File: config.mk
export PLATFORM = asap7
export DESIGN_NAME = mem_port_arbiter
export DESIGN_NICKNAME = d
export VERILOG_FILES = /design/src/rtl/mem_port_arbiter.sv
export SDC_FILE = /design/constraint.sdc
export NUM_CORES = 1
export LEC_CHECK = 0
export BUFFER_PORTS_ARGS = -buffer_cell BUFx3_ASAP7_75t_R
export CAP_MARGIN = 0
export CORE_UTILIZATION = 52
export CORNER = WC
export CTS_CLUSTER_DIAMETER = 5
export DETAILED_ROUTE_END_ITERATION = 6
export GPL_TIMING_DRIVEN = 0
export PLACE_DENSITY = 0.93
export SLEW_MARGIN = 20
export SYNTH_ARGS = -nofsm -noshare
export SYNTH_HDL_FRONTEND = slang
export SYNTH_SLANG_ARGS = --single-unit
File: constraint.sdc
# times in ps, capacitances in fF
create_clock -name clk -period 450 [get_ports clk]
set_input_delay 67.5 -clock clk [delete_from_list [all_inputs] [get_ports clk]]
set_output_delay 67.5 -clock clk [all_outputs]
set_load 2 [all_outputs]
File: src/rtl/mem_port_arbiter.sv
// Arbiter sharing one single-port memory between the fetch side and the load/store side.
// Data side wins ties, and a streak limit on data grants guarantees fetch progress.
module mem_port_arbiter #(
   parameter int ADDR_BITS        = 6,
   parameter int WORDSIZE         = 64,
   parameter int INSTRUCTION_SIZE = 32,
   parameter int MEM_LATENCY      = 1,
   parameter int MAX_D_STREAK     = 4
) (
   input  logic                        clk,
   input  logic                        rst,
   input  logic                        i_req,
   input  logic [ADDR_BITS-1:0]        i_addr,
   output logic                        i_gnt,
   output logic                        i_rvalid,
   output logic [INSTRUCTION_SIZE-1:0] i_rdata,
   input  logic                        d_req,
   input  logic                        d_we,
   input  logic [ADDR_BITS-1:0]        d_addr,
   input  logic [WORDSIZE-1:0]         d_wdata,
   output logic                        d_gnt,
   output logic                        d_rvalid,
   output logic [WORDSIZE-1:0]         d_rdata,
   output logic                        mem_en,
   output logic                        mem_we,
   output logic [ADDR_BITS-1:0]        mem_addr,
   output logic [WORDSIZE-1:0]         mem_wdata,
   input  logic [WORDSIZE-1:0]         mem_rdata,
   output logic                        busy
);

   localparam int CNT_W = (MEM_LATENCY > 1) ? $clog2(MEM_LATENCY) : 1;
   localparam int STK_W = $clog2(MAX_D_STREAK + 1);
   localparam logic [CNT_W-1:0] CNT_LAST = CNT_W'(MEM_LATENCY - 1);
   localparam logic [STK_W-1:0] STK_MAX  = STK_W'(MAX_D_STREAK);

   typedef enum logic [1:0] {IDLE, BUSY, RESP} state_t;

   state_t                      state_q, state_d;
   logic                        owner_d_q, owner_d_d;
   logic [ADDR_BITS-1:0]        addr_q, addr_d;
   logic                        we_q, we_d;
   logic [WORDSIZE-1:0]         wdata_q, wdata_d;
   logic [CNT_W-1:0]            cnt_q, cnt_d;
   logic [STK_W-1:0]            streak_q, streak_d;
   logic [INSTRUCTION_SIZE-1:0] i_rdata_q, i_rdata_d;
   logic [WORDSIZE-1:0]         d_rdata_q, d_rdata_d;
   logic                        i_win, d_win;

   // Data wins unless a waiting fetch has already been passed over MAX_D_STREAK times.
   always_comb begin
      i_win = 1'b0;
      d_win = 1'b0;
      if (state_q == IDLE) begin
         if (d_req && !(i_req && (streak_q == STK_MAX))) begin
            d_win = 1'b1;
         end else if (i_req) begin
            i_win = 1'b1;
         end
      end
   end

   always_comb begin
      state_d   = state_q;
      owner_d_d = owner_d_q;
      addr_d    = addr_q;
      we_d      = we_q;
      wdata_d   = wdata_q;
      cnt_d     = cnt_q;
      streak_d  = streak_q;
      i_rdata_d = i_rdata_q;
      d_rdata_d = d_rdata_q;
      case (state_q)
         IDLE: begin
            if (d_win || i_win) begin
               state_d   = BUSY;
               owner_d_d = d_win;
               addr_d    = d_win ? d_addr : i_addr;
               we_d      = d_win & d_we;
               wdata_d   = d_win ? d_wdata : '0;
               cnt_d     = '0;
               if (i_win || !i_req) begin
                  streak_d = '0;
               end else if (streak_q != STK_MAX) begin
                  streak_d = streak_q + 1'b1;
               end
            end
         end
         BUSY: begin
            cnt_d = cnt_q + 1'b1;
            if (cnt_q == CNT_LAST) begin
               state_d = RESP;
               if (owner_d_q) begin
                  d_rdata_d = we_q ? '0 : mem_rdata;
               end else begin
                  i_rdata_d = mem_rdata[INSTRUCTION_SIZE-1:0];
               end
            end
         end
         RESP:    state_d = IDLE;
         default: state_d = IDLE;
      endcase
   end

   always_ff @(posedge clk) begin
      if (rst) begin
         state_q   <= IDLE;
         owner_d_q <= 1'b0;
         addr_q    <= '0;
         we_q      <= 1'b0;
         wdata_q   <= '0;
         cnt_q     <= '0;
         streak_q  <= '0;
         i_rdata_q <= '0;
         d_rdata_q <= '0;
      end else begin
         state_q   <= state_d;
         owner_d_q <= owner_d_d;
         addr_q    <= addr_d;
         we_q      <= we_d;
         wdata_q   <= wdata_d;
         cnt_q     <= cnt_d;
         streak_q  <= streak_d;
         i_rdata_q <= i_rdata_d;
         d_rdata_q <= d_rdata_d;
      end
   end

   // Memory bus is zeroed outside BUSY so the macro only sees the latched access.
   assign i_gnt     = i_win;
   assign d_gnt     = d_win;
   assign mem_en    = (state_q == BUSY);
   assign mem_we    = mem_en & we_q;
   assign mem_addr  = mem_en ? addr_q : '0;
   assign mem_wdata = mem_en ? wdata_q : '0;
   assign i_rvalid  = (state_q == RESP) & ~owner_d_q;
   assign d_rvalid  = (state_q == RESP) & owner_d_q;
   assign i_rdata   = i_rdata_q;
   assign d_rdata   = d_rdata_q;
   assign busy      = (state_q != IDLE);

endmodule

After elaboration in Yosys (flattened, before gate mapping)
Cells that the tools add are included.
Word-level totals
  RAM bits: 0
  bits in registers: 174
  word-level logic and storage cells: 56
  bits in latches: 0
  memories kept: 0
  memory bits (read-only): 0
Operators by class
  magnitude comparators: 0
  equal/unequal tests: 6
  mux-type cells: 17
  shift operators: 0
  $mul: 0
  reduce and logical (&&, ||, !) cells: 16
  divide/modulo/power cells: 0
  bitwise gates (word level): 6
  add/subtract/negate cells: 2
Operators with widths (number)
  two-way mux 64 bit: 3
  two-way mux 6 bit: 2
  AND reduction 3 bit: 3
  two-way mux 1 bit: 6
  two-way mux 3 bit: 2
  AND reduction 2 bit: 3
  nonzero test 2 bit: 3
  bitwise AND 1 bit: 4
  two-way mux 2 bit: 2
  one-hot mux 2 bit (2 select lines): 1
  adder 3 x 1 -> 3 bit, second input constant: 1
  == test 3 bit, second input constant: 1
  inequality test 3 bit, second input constant: 1
  == test 2 x 1 -> 1 bit, second input constant: 1
  == test 2 bit, second input constant: 1
  logical AND 1 bit: 2
  logical NOT 1 bit: 2
  logical NOT 2 bit: 1
  logical OR 1 bit: 2
  inequality test 2 x 1 -> 1 bit, second input constant: 1
  inequality test 2 bit, second input constant: 1
  inverter 1 bit: 2
  one-hot mux 1 bit (2 select lines): 1
  adder 1 bit, second input constant: 1

Longest topological paths before layout
Gate-level depths: netlist of run 1.
  depth after elaboration: 9
  gate-level depth with buffers: 8
  depth with buffers taken out: 6

Worst setup path before layout of run 1
OpenSTA, ideal clock, no wires.
  path type: register -> register
  start: register state_q[0]
  end: register d_rdata_q[12], in the netlist d_rdata[12]
  arrival: 362.6 ps
  setup time: 28.3 ps
  cell stages (with the launch flop): 7
  period minus slack after synthesis: 390.9 ps
  slack: 59.1 ps
  cells stage by stage: DFFHQNx1 INVx1 AND4x1 BUFx3 BUFx2 AND3x1 OA21x2
Between the ends
  word-level cells in the longest chain between the ends: 2
RTL lines
  start, declared: line 39  | state_t state_q, state_d;
  start signal, assigned: line 117  | state_q <= state_d;
  == test 2 x 1 -> 1 bit: line 73  | case (state_q)
  AND reduction 3 bit (no source line)
  end signal, assigned: line 125  | d_rdata_q <= d_rdata_d;
  end, declared: line 47  | logic [WORDSIZE-1:0] d_rdata_q, d_rdata_d;
Every way passes these cells.
A chain may end at the register's enable or synchronous reset.

Worst setup path after layout of run 1
  start: register state_q[0]
  end: output mem_wdata[31]
Between the ends
  word-level cells in the longest chain between the ends: 2
RTL lines
  == test 2 x 1 -> 1 bit: line 132  | assign mem_en = (state_q == BUSY);
  two-way mux 64 bit: line 135  | assign mem_wdata = mem_en ? wdata_q : '0;
  end, declared: line 27  | output logic [WORDSIZE-1:0] mem_wdata,
Every way passes these cells.

==> metrics.txt, run 1 <==
CP max-delay cell DFFHQNx2; CTS tree built; nets@finish 1,609; failing checks setup timing; final setup vio count 70; Critical Path Most Common Cell BUFx12f; post-DP HPWL 2.35 mm; Initial DRT Pass Iterations 4; period utilisation layout 104%; Filler Cells Inserted 889; share of cells above drive strength 1 55.0%; largest family of logic cells by synthesized area simple AND/OR/NAND/NOR gates; fin crit period 470 ps; Detailed Route Iter0 Violations 203; die boundary height 17.0 µm; Fin Setup TNS -834 ps; die area 290 µm²; Clock transition at path regs 29 ps; number of port buffers 316; clock skew 9.50 ps; post-synth top area cell DFFHQNx1; post-route ant nets 0; Critical Path Start Type flop; Syn Std Cell Area 118 µm²; CTS Buf Count 17; syn_nets 1,119; die width 17.0 µm; Longest Clk Path Bufs 2; Design Power 0.968 mW; WL M4 551 µm; H-tree Lvls 4; clk root buf BUFx4; core area 222 µm²; status complete, but fails checks; Worst IR Drop VDD 2.98 mV; Pwr Density 5680 nW/µm²; Core Rows 55; Initial Util 52.9%; simple-gate portion of the synthesized area 24.1%; Slew HR 72.0%; Compound-Gate Fraction of Synth Area 17.3%; instance count of the mapped netlist 974; Cell variety after synth 26; drt wl/cell 2.16 µm; crit path DAT 403 ps; critical path peak fanout 10; fin. max-slew vios 0; routed wl M3 1.66 mm; final setup margin -20.2 ps; antenna diode count 0; first-pass GRT wire length 5.19 mm; CP peak stage delay 109 ps; Leakage 2710 nW; num ports 318; post-synth top area share 43.2%; Syn. warnings 1; Seq/Total Area, Yosys 43.2%; dpl ws 6.84 ps; global route overflow 0; Setup CP Type flop to primary output; GPL Wtd Cong 0.578; Worst-Skew Late Latency 125 ps; Fin. Hold Viols 0; largest net degree at the start of global routing 19; GR Util All Layers 13.9%; MaxCap Viol Count 0; DRC 0; vias after detailed routing 10.7k; Hold Path Class primary input to flop; Mapped Avg Cell Area 0.121 µm²; crit-path cells INVx4 -> BUFx12f -> BUFx12f -> AND3x1 -> BUFx3; #FFs+latches synth 174; adder-cell share of the synthesized area 0%; final std cells w/o fill 1,587; crit end category primary output; Routed Wire Length 3.42 mm; Req. time, crit path 383 ps; via density per instance 6.74; placed cells 1,400; Clock Sinks 174; Slew @ Worst Pin 89.7 ps; largest cells by area after synthesis DFFHQNx1 (43%), AND3x1 (10%), AO32x1 (6.4%); Max Clock Freq 2130 MHz; Synth-to-Final Area Change 45.1%; RSZ-0062 raised after global routing yes; vias in the first global route 10.4k; WL M2 1.07 mm; XOR/XNOR share of the synthesized area 0.136%
worst max-delay path, delay by kind of cell, from the launching register on:
kind                   cells  cell delay, ps
AND/OR/NAND/NOR            1              42
buffers and inverters      4             125
flip-flops                 1             109
through the flow:
| step | cell area [µm²] | util, % | hold slack (ps) |
|---|---|---|---|
| floorplan | 118 | - | 75.5 |
| global placement | 148 | 66.8 | 94.9 |
| detailed placement | 148 | 66.8 | 97.9 |
| CTS | 168 | 75.7 | 0.0847 |
| global route | 170 | 76.8 | 7.71 |
| finish | 170 | 76.8 | 14.7 |
final timing paths:
kind	slack, ps	from	to	depth (start not counted)
worst min register to register	96	cnt_q	state_q[1]	1
worst max register to register	5	state_q[0]	i_rdata[25]	8
worst max-delay path	-20	state_q[0]	mem_wdata[31]	5
worst min-delay path	15	d_addr[3]	addr_q[3]	3
layout make-up:
type                       count  area, µm²  area share, %
buffer                       123       12.4           7.28
clock buffer                  20       4.13           2.42
clock inverter                12       3.59           2.10
inverter                     172       7.68           4.51
multi-input combinational    505       49.0           28.7
sequential                   174       50.8           29.8
tap                          110       3.21           1.88
timing repair buffer         471       39.7           23.3
cell usage after synthesis:
| library cell | number |
|---|---|
| OA211x2 | 41 |
| OR3x2 | 1 |
| NAND2x2 | 2 |
| INVx2 | 2 |
| AO32x1 | 64 |
| INVx1 | 169 |
| BUFx6f | 9 |
| BUFx4f | 1 |
| BUFx2 | 66 |
| XNOR2x2 | 1 |
| AND2x2 | 66 |
| AOI21x1 | 7 |
| OR2x2 | 1 |
| AND4x1 | 1 |
| AOI211x1 | 1 |
| AND3x1 | 136 |
| OR4x1 | 1 |
| AOI22x1 | 1 |
| INVx6 | 1 |
| DFFHQNx1 | 174 |
| OR3x1 | 6 |
| OA21x2 | 67 |
| AO21x2 | 1 |
| NAND2x1 | 35 |
| BUFx3 | 47 |
| NOR2x1 | 73 |
cells by family after synthesis:
family | count (synthesis)
AO/OA/AOI/OAI | 182
XOR/XNOR | 1
buffers and inverters | 295
flip-flops | 174
AND/OR/NAND/NOR | 322
layout by cell type, fill, tap and decap left out, types with 6 or more instances in the layout:
cell type	Yosys	layout
AND2x2	66	66
NOR2x1	73	73
AND3x1	136	135
BUFx3	47	363
OA21x2	67	67
AOI21x1	7	7
BUFx6f	9	28
AO32x1	64	64
NAND2x1	35	34
BUFx12f	0	8
BUFx10	0	17
BUFx2	66	195
OA211x2	41	41
DFFHQNx1	174	173
OR3x1	6	6
INVx1	169	168
per-layer routing:
metal  share of wire (%)  vias up  track usage [%]
M1                     -     4118                -
M2                    31     5448             28.2
M3                    48      966             29.4
M4                    16      171             6.83
M5                   4.3        0             3.52
M6                     0        0                0
M7                     0        -                0
timing repair:
action,in CTS,in global routing
hold endpoints to repair,124,6
hold buffers,126,6
setup endpoints to repair,74,74
gates resized for setup,63,18
setup buffers,8,12
pin swaps,3,7
gates cloned,3,0
power by group:
group / leakage [nW] / internal, mW / switching (mW) / total (mW)
sequential: 459 / 0.394 / 0.0126 / 0.407
clock: 113 / 0.168 / 0.161 / 0.330
combinational: 2140 / 0.129 / 0.0994 / 0.231
total: 2710 / 0.692 / 0.273 / 0.968
sequential cells by signal, summed over array words and instances, names as in the netlist:
register	count
cnt_q	1
we_q	1
owner_d_q	1
wdata_q	64
addr_q	6
i_rdata	32
streak_q	3
state_q	2
d_rdata	64
No activity file was read; power rests on OpenSTA's default activity.
==> run 2, diff against run 1 <==
--- a/config.mk
+++ b/config.mk
@@ -6,7 +6,7 @@
 export NUM_CORES = 1
 export LEC_CHECK = 0
 export BUFFER_PORTS_ARGS = -buffer_cell BUFx3_ASAP7_75t_R
-export CAP_MARGIN = 0
+export CAP_MARGIN = 20
 export CORE_UTILIZATION = 52
 export CORNER = WC
 export CTS_CLUSTER_DIAMETER = 5
==> constraint.sdc (replaced) <==
# times in ps, capacitances in fF
create_clock -name clk -period 490 [get_ports clk]
set_input_delay 73.5 -clock clk [delete_from_list [all_inputs] [get_ports clk]]
set_output_delay 73.5 -clock clk [all_outputs]
set_load 2 [all_outputs]
==> run 2 against run 1 <==
Sequential cell count stayed put. Final cell count is 4.8% lower. Clock power is 8.5% lower. Global-route usage is 1.5 points lower. Highest routed layer unchanged. Wire length is 6.9% lower. Clock skew hardly changed. Die area stayed put. Hold slack worse by 9.3 ps. Critical endpoint is now mem_en. The run now ends clean. Sequential power is 8.1% lower. First-iteration DRC count is 16% lower. Final area is 4.5% lower.
==> metrics.txt, run 2 (synthesis gave the netlist of run 1 again) <==
Fin. Hold Viols 0 (unchanged); Req. time, crit path 417 ps (+34 ps); vias after detailed routing 10.1k (-5.8%); Clock transition at path regs 30 ps (about the same); largest net degree at the start of global routing 19 (unchanged); Max Clock Freq 2080 MHz; Clk network pwr share 34.8% (+0.7 points); WHS 5.33 ps (-9.35 ps); placed cells 1,400 (unchanged); worst reg2reg setup slack 66 ps (+61 ps); post-route ant nets 0 (unchanged); nets@finish 1,533 (-4.7%); GR Util All Layers 12.4% (-1.5 points); Multi-input gate area 48.8 µm² (-0.36%); WL M4 537 µm (-2.5%); drt wl/cell 2.11 µm (-2.2%); RSZ-0062 raised after global routing yes; Pwr Density 5330 nW/µm² (-6.0%); combinational fraction of design power 22.1% (-1.7 points); period utilisation layout 98.2%; Hold Path Class primary input to flop; Slew @ Worst Pin 136 ps (+46.6 ps); final setup margin 8.97 ps (+29.2 ps); crit path DAT 408 ps (+5 ps); Synth-to-Final Area Change 38.5%; DRC 0 (unchanged); vias in the first global route 9,450 (-8.7%); most common cell after layout, fill and taps aside BUFx3; status complete, no violations; fin. max-slew vios 0 (unchanged); register share of total power 43.1% (+1.0 points); Post-DP Area 148 µm² (unchanged); num ports 318 (unchanged); WL M2 1.02 mm (-4.6%); Setup CP Type flop to primary output; dpl ws 42.0 ps (+35.1 ps); final setup vio count 0 (-100%); core area 222 µm² (unchanged); clk root buf BUFx4; Initial DRT Pass Iterations 4 (unchanged); register area 50.8 µm² (unchanged); Longest Clk Path Bufs 2 (unchanged); Worst-Skew Late Latency 125 ps (about the same); via density per instance 6.67 (-1.0%); Filler Cells Inserted 954 (+7.3%); Worst IR Drop VDD 2.81 mV (-5.8%); H-tree Lvls 4 (unchanged); GPL Wtd Cong 0.578 (unchanged); critical path peak fanout 9 (-1); antenna diode count 0 (unchanged); Initial Util 52.9% (unchanged); share of cells above drive strength 1 52.5% (-2.6 points); Clock Sinks 174 (unchanged); routed wl M3 1.49 mm (-10%); die area 290 µm² (unchanged); Routed Wire Length 3.19 mm (-6.9%); final instance area 163 µm² (-4.5%); Detailed Route Iter0 Violations 170 (-16%); die boundary height 17.0 µm (unchanged); crit end category primary output; number of port buffers 316 (unchanged); first-pass GRT wire length 4.63 mm (-11%); Leakage 2560 nW (-5.5%); die width 17.0 µm (unchanged); CTS Buf Count 17 (unchanged); post-DP HPWL 2.35 mm (unchanged); internal power 0.622 mW (-10%); CTS tree built; global route overflow 0 (unchanged); Slew HR 57.4% (-15 points); commonest non-fill, non-tap cells in the layout BUFx3 (364), DFFHQNx1 (173), INVx1 (168), AND3x1 (136), BUFx2 (131); clock skew 9.53 ps (+0.0281 ps); fin crit period 481 ps; MaxCap Viol Count 0 (unchanged); sw power 0.244 mW (-11%); final std cells w/o fill 1,511 (-4.8%); Core Rows 55 (unchanged); Critical Path Start Type flop; sw frac 28.1% (-0.17 points)
[run 2: path summary, 6_finish.rpt]
check / startpoint / depth (start not counted) / endpoint
worst min-delay path: d_wdata[43] / 3 / wdata_q[43]
worst min register to register: cnt_q / 1 / state_q[1]
worst max register to register: state_q[0] / 7 / i_rdata[25]
worst max-delay path: state_q[1] / 4 / mem_en
[run 2: area by class of cell]
cell class / count / area share [%]
Clock inverter: 12 / 2.20
Timing Repair Buffer: 395 / 20.5
Buffer: 123 / 6.89
Tap cell: 110 / 1.97
Multi-Input combinational cell: 505 / 30.0
Inverter: 172 / 4.70
Sequential cell: 174 / 31.2
Clock buffer: 20 / 2.53
[run 2: power groups by stage]
stage	Sequential (mW)	Combinational (mW)	Clock, mW
floorplan	0.384	0.120	0
global placement	0.385	0.175	0
detailed placement	0.386	0.177	0
CTS	0.374	0.183	0.303
global route	0.375	0.200	0.313
finish	0.374	0.192	0.302
[run 2: timing repair]
| action | 4_1_cts | 5_1_grt |
|---|---|---|
| setup buffers | 3 | 1 |
| setup endpoints to repair | 74 | 66 |
| pin swaps | 1 | 0 |
| hold buffers | 16 | 58 |
| hold endpoints to repair | 15 | 58 |
| resized for setup | 22 | 18 |
| cloned | 0 | 1 |
[run 2: critical path, cell delays in order, from the launching register on]
cell and delay [ps]:
DFFHQNx1 81, BUFx6f 40, NAND2x1 72, INVx1 46
BUFx3 43
[run 2: through the flow]
step	setup TNS [ps]	power, mW	utilization (%)
after floorplan	0	0.504	-
after global routing	-14.7	0.887	73.3
after CTS	0	0.860	71.1
after global placement	0	0.561	66.8
after detailed placement	0	0.563	66.8
final	0	0.868	73.3
[run 2: per-layer routing]
layer	share of wire, %	global-route usage [%]
M4	17	7.72
M5	4.3	3.38
M7	0	0
M3	47	24.5
M2	32	25.5
M6	0	0
